`src/rtl/muldiv_unit_pkg.sv`:
```
// Shared op codes, FSM state encoding and divide context for the HI/LO multiply/divide unit.
// Pure declarations; no timing or flow-control behaviour.
package muldiv_unit_pkg;

  localparam logic [2:0] OP_MULT  = 3'd0;
  localparam logic [2:0] OP_MULTU = 3'd1;
  localparam logic [2:0] OP_DIV   = 3'd2;
  localparam logic [2:0] OP_DIVU  = 3'd3;
  localparam logic [2:0] OP_MTHI  = 3'd4;
  localparam logic [2:0] OP_MTLO  = 3'd5;

  typedef enum logic [1:0] {
    S_IDLE    = 2'd0,
    S_MUL     = 2'd1,
    S_DIV     = 2'd2,
    S_DIV_FIX = 2'd3
  } state_t;

  typedef struct packed {
    logic q_neg;
    logic r_neg;
    logic by_zero;
  } div_ctx_t;

  function automatic logic is_div(input logic [2:0] o);
    return (o == OP_DIV) || (o == OP_DIVU);
  endfunction

  function automatic logic is_mul(input logic [2:0] o);
    return (o == OP_MULT) || (o == OP_MULTU);
  endfunction

endpackage

```
`src/rtl/muldiv_div_iter.sv`:
```
// Radix-2 restoring divide core on unsigned magnitudes: one quotient bit per step.
// start loads operands; WIDTH steps produce quot/rem; last flags the final step; no backpressure.
module muldiv_div_iter #(
  parameter int WIDTH = 32
) (
  input  logic             clk,
  input  logic             resetn,
  input  logic             start,
  input  logic             step,
  input  logic [WIDTH-1:0] dividend,
  input  logic [WIDTH-1:0] divisor,
  output logic [WIDTH-1:0] quot,
  output logic [WIDTH-1:0] rem,
  output logic             last
);

  localparam int CW = $clog2(WIDTH + 1);

  logic [WIDTH-1:0] rem_q;
  logic [WIDTH-1:0] quot_q;
  logic [WIDTH-1:0] dvsr_q;
  logic [CW-1:0]    cnt_q;
  logic [WIDTH:0]   shifted;
  logic [WIDTH:0]   diff;
  logic             qbit;

  // Dividend bits shift out of the quotient register into the partial remainder.
  always_comb begin
    shifted = {rem_q, quot_q[WIDTH-1]};
    diff    = shifted - {1'b0, dvsr_q};
    qbit    = ~diff[WIDTH];
  end

  always_ff @(posedge clk or negedge resetn) begin
    if (!resetn) begin
      rem_q  <= '0;
      quot_q <= '0;
      dvsr_q <= '0;
      cnt_q  <= '0;
    end else if (start) begin
      rem_q  <= '0;
      quot_q <= dividend;
      dvsr_q <= divisor;
      cnt_q  <= '0;
    end else if (step) begin
      rem_q  <= qbit ? diff[WIDTH-1:0] : shifted[WIDTH-1:0];
      quot_q <= {quot_q[WIDTH-2:0], qbit};
      cnt_q  <= cnt_q + 1'b1;
    end
  end

  assign last = (cnt_q == CW'(WIDTH - 1));
  assign quot = quot_q;
  assign rem  = rem_q;

endmodule

```
`src/rtl/muldiv_unit.sv`:
```
// HI/LO owner: pipelined MULT/MULTU, iterative DIV/DIVU, immediate MTHI/MTLO; cancel flushes work.
// MUL done after MUL_STAGES cycles, DIV after WIDTH+1 (div-by-zero after 1); req_ready low while busy.
module muldiv_unit
  import muldiv_unit_pkg::*;
#(
  parameter int WIDTH      = 32,
  parameter int MUL_STAGES = 2
) (
  input  logic             clk,
  input  logic             resetn,
  input  logic             req_valid,
  output logic             req_ready,
  input  logic [2:0]       op,
  input  logic [WIDTH-1:0] a,
  input  logic [WIDTH-1:0] b,
  input  logic             cancel,
  output logic             busy,
  output logic             done,
  output logic [WIDTH-1:0] hi,
  output logic [WIDTH-1:0] lo
);

  localparam int MCW = (MUL_STAGES > 1) ? $clog2(MUL_STAGES) : 1;

  state_t           state;
  div_ctx_t         ctx;
  logic [WIDTH-1:0] a_hold;
  logic [MCW-1:0]   mul_cnt;
  logic             accept;

  logic               sext_a;
  logic               sext_b;
  logic [2*WIDTH-1:0] mul_a;
  logic [2*WIDTH-1:0] mul_b;
  logic [2*WIDTH-1:0] mul_prod;
  logic [2*WIDTH-1:0] mul_pipe [MUL_STAGES];

  logic [WIDTH-1:0] a_mag;
  logic [WIDTH-1:0] b_mag;
  logic [WIDTH-1:0] div_q;
  logic [WIDTH-1:0] div_r;
  logic             div_last;
  logic             div_start;
  logic             div_step;
  logic [WIDTH-1:0] fix_q;
  logic [WIDTH-1:0] fix_r;

  assign req_ready = (state == S_IDLE);
  assign busy      = (state != S_IDLE);
  assign accept    = req_valid && req_ready && !cancel;

  // Sign-extending to 2*WIDTH makes the truncated product exact for both signed and unsigned.
  always_comb begin
    sext_a   = (op == OP_MULT) && a[WIDTH-1];
    sext_b   = (op == OP_MULT) && b[WIDTH-1];
    mul_a    = {{WIDTH{sext_a}}, a};
    mul_b    = {{WIDTH{sext_b}}, b};
    mul_prod = mul_a * mul_b;
  end

  always_ff @(posedge clk or negedge resetn) begin
    if (!resetn) begin
      for (int i = 0; i < MUL_STAGES; i++) mul_pipe[i] <= '0;
    end else begin
      if (accept && is_mul(op)) mul_pipe[0] <= mul_prod;
      for (int i = 1; i < MUL_STAGES; i++) mul_pipe[i] <= mul_pipe[i-1];
    end
  end

  always_comb begin
    a_mag = ((op == OP_DIV) && a[WIDTH-1]) ? -a : a;
    b_mag = ((op == OP_DIV) && b[WIDTH-1]) ? -b : b;
  end

  assign div_start = accept && is_div(op);
  assign div_step  = (state == S_DIV);

  muldiv_div_iter #(
    .WIDTH(WIDTH)
  ) u_div_iter (
    .clk      (clk),
    .resetn   (resetn),
    .start    (div_start),
    .step     (div_step),
    .dividend (a_mag),
    .divisor  (b_mag),
    .quot     (div_q),
    .rem      (div_r),
    .last     (div_last)
  );

  // MIN / -1 needs no special case: |MIN| / 1 negated wraps back to MIN with remainder 0.
  always_comb begin
    fix_q = ctx.q_neg ? -div_q : div_q;
    fix_r = ctx.r_neg ? -div_r : div_r;
  end

  always_ff @(posedge clk or negedge resetn) begin
    if (!resetn) begin
      state   <= S_IDLE;
      ctx     <= '0;
      a_hold  <= '0;
      mul_cnt <= '0;
      hi      <= '0;
      lo      <= '0;
      done    <= 1'b0;
    end else begin
      done <= 1'b0;
      case (state)
        S_IDLE: begin
          if (accept) begin
            case (op)
              OP_MULT, OP_MULTU: begin
                mul_cnt <= '0;
                state   <= S_MUL;
              end
              OP_DIV, OP_DIVU: begin
                ctx.q_neg   <= (op == OP_DIV) && (a[WIDTH-1] ^ b[WIDTH-1]);
                ctx.r_neg   <= (op == OP_DIV) && a[WIDTH-1];
                ctx.by_zero <= (b == '0);
                a_hold      <= a;
                state       <= (b == '0) ? S_DIV_FIX : S_DIV;
              end
              OP_MTHI: hi <= a;
              OP_MTLO: lo <= a;
              default: ;
            endcase
          end
        end
        S_MUL: begin
          if (cancel) begin
            state <= S_IDLE;
          end else if (mul_cnt == MCW'(MUL_STAGES - 1)) begin
            {hi, lo} <= mul_pipe[MUL_STAGES-1];
            done     <= 1'b1;
            state    <= S_IDLE;
          end else begin
            mul_cnt <= mul_cnt + 1'b1;
          end
        end
        S_DIV: begin
          if (cancel)        state <= S_IDLE;
          else if (div_last) state <= S_DIV_FIX;
        end
        S_DIV_FIX: begin
          state <= S_IDLE;
          if (!cancel) begin
            done <= 1'b1;
            if (ctx.by_zero) begin
              lo <= '1;
              hi <= a_hold;
            end else begin
              lo <= fix_q;
              hi <= fix_r;
            end
          end
        end
        default: state <= S_IDLE;
      endcase
    end
  end

endmodule

```
`config.mk`:
```
export PLATFORM = asap7
export DESIGN_NAME = muldiv_unit
export DESIGN_NICKNAME = d
export VERILOG_FILES = /design/src/rtl/muldiv_unit_pkg.sv /design/src/rtl/muldiv_div_iter.sv /design/src/rtl/muldiv_unit.sv
export SDC_FILE = /design/constraint.sdc
export NUM_CORES = 2
export LEC_CHECK = 0
export ABC_AREA = 1
export BUFFER_PORTS_ARGS = -buffer_cell BUFx2_ASAP7_75t_R
export CORE_MARGIN = 1.5
export CORE_UTILIZATION = 55
export CORNER = TC
export CTS_CLUSTER_SIZE = 16
export DETAILED_ROUTE_END_ITERATION = 10
export PLACE_DENSITY = 0.76
export SETUP_SLACK_MARGIN = 40.0
export SLEW_MARGIN = 20
export SYNTH_ARGS = -nofsm -noshare
export SYNTH_HDL_FRONTEND = slang
export SYNTH_HIERARCHICAL = 1
export SYNTH_MINIMUM_KEEP_SIZE = 0
export SYNTH_SLANG_ARGS = --single-unit
```
`constraint.sdc`:
```
# times in ps, capacitances in fF
create_clock -name clk -period 3000 [get_ports clk]
set_input_delay 600 -clock clk [delete_from_list [all_inputs] [get_ports clk]]
set_output_delay 600 -clock clk [all_outputs]
set_load 1 [all_outputs]
```
Word level (Yosys, flattened, before mapping):

Cells that the tools add are included.

* flip-flop bits (word level): 333
* input bits: 71
* output and inout bits: 67
* word-level logic and storage cells: 112

* $add $sub $neg: 7
* $mul: 1
* eq/ne operators: 19
* mux-type cells: 42
* bitwise operators: 2
* reductions and logical operators: 26

Operators by type and width (number)
* 32-bit two-way mux: 21
* 32-bit one-hot mux with 3 select lines: 2
* 32-bit negator: 4
* 33-bit by 33-bit multiplier with 64-bit output: 1
* 33-bit by 32-bit subtractor with 33-bit output: 1
* 32-bit logical NOT: 1
* 6-bit two-way mux: 2
* 6-bit AND reduction: 2
* 2-bit two-way mux: 5
* 1-bit logical AND: 9
* 1-bit two-way mux: 8
* 2-bit by 1-bit != test with 1-bit output (second input constant): 4
* 2-bit one-hot mux with 4 select lines: 1
* 4-bit AND reduction: 2
* 6-bit by 1-bit adder with 6-bit output (second input constant): 1
* 3-bit by 2-bit == test with 1-bit output (second input constant): 2
* 3-bit == test (second input constant): 2
* 6-bit by 5-bit == test with 1-bit output (second input constant): 1
* 2-bit != test (second input constant): 3
* 3-bit != test (second input constant): 2
* 2-bit nonzero test: 3
* 2-bit == test (second input constant): 2
* 1-bit one-hot mux with 2 select lines: 2
* 2-bit one-hot mux with 2 select lines: 1
* 13 further kinds: 15

Longest topological paths before layout:

* word-level depth: 5
* depth in mapped cells: 39
* depth with buffers taken out: 35

Cells and area by module:

The synthesis kept the hierarchy.

By module, submodules not included
* muldiv_unit: times used 1, cells an instance 6871, area an instance 745.680 um2, sequential area each 87.567 um2
* muldiv_div_iter: times used 1, cells an instance 954, area an instance 122.880 um2, sequential area each 38.666 um2

Worst setup path after synthesis:

Ideal clock, no wire load.

* kind: in2reg
* start point: in a[31]
* end point: reg mul_pipe[127] in the netlist's numbering
* library setup time: 24.7 ps
* arrival time: 1695.1 ps
* required time: 2975.3 ps
* slack: 1280.2 ps
* stages: 31
* buffers on the path: 3
* cell sequence: BUFx3 -> BUFx3 -> BUFx2 -> AND2x2 -> NAND2x1 -> XNOR2x2 -> XOR2x2 -> AND2x2 -> INVx1 -> FAx1 -> NOR3x1 -> NAND2x1 -> OA21x2 -> XOR2x2 -> INVx1 -> FAx1 -> INVx1 -> FAx1 -> FAx1 -> INVx1 -> FAx1 -> XOR2x2 -> AND2x2 -> AND2x2 -> AO221x1 -> AO21x1 -> AOI21x1 -> INVx1 -> OAI21x1 -> NAND2x1 -> AOI21x1

* longest elaborated chain between the ends: 2

Ends and longest elaborated chain
* start: declaration: line muldiv_unit.sv:14 `input logic [WIDTH-1:0] a,`
* 1-bit logical AND: line muldiv_unit.sv:54 `sext_a = (op == OP_MULT) && a[WIDTH-1];`
* 33-bit by 33-bit multiplier with 64-bit output *: line muldiv_unit.sv:58 `mul_prod = mul_a * mul_b;`
* end: declaration: line muldiv_unit.sv:36 `logic [2*WIDTH-1:0] mul_pipe [MUL_STAGES];`

Mark *: on every way between the ends. The rest lies on a longest branch, timed or not.
A chain may end at the register's enable or synchronous reset.

Worst setup path after layout:

* start point: in op[1]
* end point: reg mul_pipe[127] in the netlist's numbering

* longest elaborated chain between the ends: 3
* elaborated cells between the ends (all ways): 7
* classes of those cells: 1 x mul; 1 x eq/ne; 5 x reduce/logical

Ends and longest elaborated chain
* start: declaration: line muldiv_unit.sv:13 `input logic [2:0] op,`
* 3-bit logical NOT or 3-bit by 1-bit == test with 1-bit output (tied branches): line muldiv_unit_pkg.sv:30, muldiv_unit.sv:54, muldiv_unit.sv:55
* 1-bit logical AND (tied with other cells): line muldiv_unit.sv:54
* 33-bit by 33-bit multiplier with 64-bit output or 1-bit logical AND (tied branches): line muldiv_unit.sv:58, muldiv_unit.sv:65

Parallel ways exist; a longest one is shown, timed or not.

==> results.cfg <==
[clocking]
cts_made_buffers = 24
cts-root-buf = BUFx8
htree_num_levels = 1
holdBufCountCts = 0
clk_latency_ps = 100
post-cts-setup-buffer-count = 0
clk_pin_slew_ps = 16
clock-sinks = 333
cts_tree = done
clock_path_buffers = 3
post_cts_resized = 0

[critical_path]
r2r-start = state[1]
worst_ep_arrival_time_ps = 1813
startpoint = op[1]
cp.depth = 29
r2r_end = u_div_iter/quot[0]
cp-start-kind = input pin
regToRegSetupSlack_ps = 2372
slowest_delay_ps = 153
crit_path_top_delay_cell = FAx1
endpoint = mul_pipe[127]
worst-path-buf-inv = 6
reg2reg_depth = 8
crit_required_ps = 3070
cp_max_fo = 25
criticalPathCategory = input pin to flop
worstSetupEndpointType = flop
cp_top_family = adder cells

[cells_and_area]
final_cell_mix = INVx1 (2,206), AND2x2 (1,176), FAx1 (1,024)
final.fill_count = 8042
final_util_pct = 56.9
syn_to_final_growth_pct = 2.55
drive_gt1_share_pct = 27.4
final_common_cell = INVx1
nets = 9114
diodes = 0

[drt]
wl_m4_um = 2950
vias = 59800
finalWirelength_um = 19700
avgRoutedWirePerCell_um = 2.35
drt-initial-drc-count = 1354
via_per_inst = 7.14
dr_wl_m3_um = 10500
ant_nets = 0
drc = 0
first_pass_iters = 5
wl_m2_um = 5740

[grt]
gr-total-overflow = 0
grt.total_usage_pct = 13.3
grt_first_pass_wirelength_um = 31100
grt_max_degree = 114
grt_pass1_vias = 58700

[logic_synthesis]
synth_seq_cells = 333
yosysUniqueCellTypes = 48
synth_area_per_cell_um2 = 0.111
synthTopCellsByArea = FAx1 (24%), DFFASRHQNx1 (15%), AND2x2 (12%), INVx1 (11%), XOR2x2 (9.1%)
syn_inst = 7825
synth-seq-area-share_pct = 14.5
synth_top_cell_by_area = FAx1
syn_area_um2 = 869
synth_top_area_share_pct = 24.1
ys_warn_count = 33

[sta]
slew_violations = 0
finClkSkew_ps = 9.81
slew_headroom_pct = 17.2
setup_viol = 0
hold_viol = 0
finalSetupTns_ps = 0
post-route-period-util_pct = 58.1
timing.fmax_ghz = 0.574
grt_setup_unrepaired = no
min_period_ps = 1743
tightest_slew_ps = 265

[floorplanning]
fp.dieH_um = 42.7
design.portCount = 138
dieArea_um2 = 1830
start_util_pct = 55.5
row_count = 146
core_um2 = 1560
die_x_um = 42.7

[outcome]
run_status = finished clean

[placed_design]
gp_congestion = 0.625
hpwl_um = 16000
io_buffers = 137

[run]
cap_violations = 0

[worst_hold_path]
min_from = mul_pipe[73]
hp-class = flop to flop
==> how the worst min path moves through the flow <==
stage                        end  slack, ps  cells past startpoint
detailed placement  mul_pipe[15]         49                      1
floorplan           mul_pipe[15]         48                      1
finish               mul_pipe[9]         45                      1
global route         mul_pipe[9]         49                      1
CTS                  mul_pipe[9]         46                      1
global placement    mul_pipe[15]         50                      1
==> cell usage after synthesis (all sizes together) <==
master,n
AND2,1179
NAND3,34
AO22,6
OAI21,188
AOI22,60
OR2,12
AOI211,2
BUF,370
OAI22,2
AO32,48
AOI221,3
OA21,43
TIEHI,2
OR5,1
AND3,77
OA22,1
AND4,7
XNOR2,86
NOR2,512
FA,1024
NAND2,373
NOR3,9
OR4,7
AO21,415
MAJ,10
AOI21,146
OR3,28
AO221,39
XOR2,494
INV,2247
DFFASRHQN,333
OA211,67
==> kinds of logic (layout without fill, tap and decap cells) <==
kind of cell | after synthesis | in the layout | share of synthesized area [%]
buf+inv | 2617 | 2480 | 14.7
simple gates | 2239 | 2239 | 23.2
fa+ha+maj | 1034 | 1034 | 24.2
compound gates | 1020 | 1020 | 12.6
xor+xnor | 580 | 580 | 10.7
flops | 333 | 333 | 14.5
other cells | 2 | 333 | 0.0101
==> stage by stage <==
stage | hold WS, ps | cell area (um^2) | instances | setup slack [ps]
CTS | 45.5 | 890 | 8383 | 1277
global placement | 50.1 | 882 | 8355 | 1189
finish | 45.4 | 891 | 8385 | 1257
global route | 49.0 | 891 | 8385 | 1210
detailed placement | 49.3 | 882 | 8357 | 1178
floorplan | 48.3 | 883 | 8156 | 1280
==> registers in the layout, indices dropped and copies added, names as in the netlist <==
name	cells
a_hold	32
ctx	3
u_div_iter/quot	32
state	2
done	1
lo	32
mul_pipe	128
hi	32
u_div_iter/cnt_q	6
mul_cnt	1
u_div_iter/dvsr_q	32
u_div_iter/rem	32
==> per-layer routing <==
layer / track usage, % / part of all wire [%] / vias up
M1: - / - / 20400
M2: 29.8 / 29 / 34400
M3: 29.7 / 54 / 4668
M4: 2.81 / 15 / 341
M5: 1.79 / 2.2 / 2
M6: 0 / 0 / 0
M7: 0.00304 / 0 / -
==> cell type report <==
type / count / area, um^2 / area share [%]
clock buffers: 25 / 7.46 / 0.838
clock inverters: 1 / 0.379 / 0.0426
inverters: 2247 / 99.1 / 11.1
multi-input cells: 4873 / 615 / 69.0
flip-flops and latches: 333 / 126 / 14.2
well taps: 366 / 10.7 / 1.20
tie cells: 333 / 14.6 / 1.64
repair buffers: 207 / 17.4 / 1.95
Power is left out: the tool's default activity adds up to more than one toggle a clock period on the data nets, which glitch-free logic cannot reach.
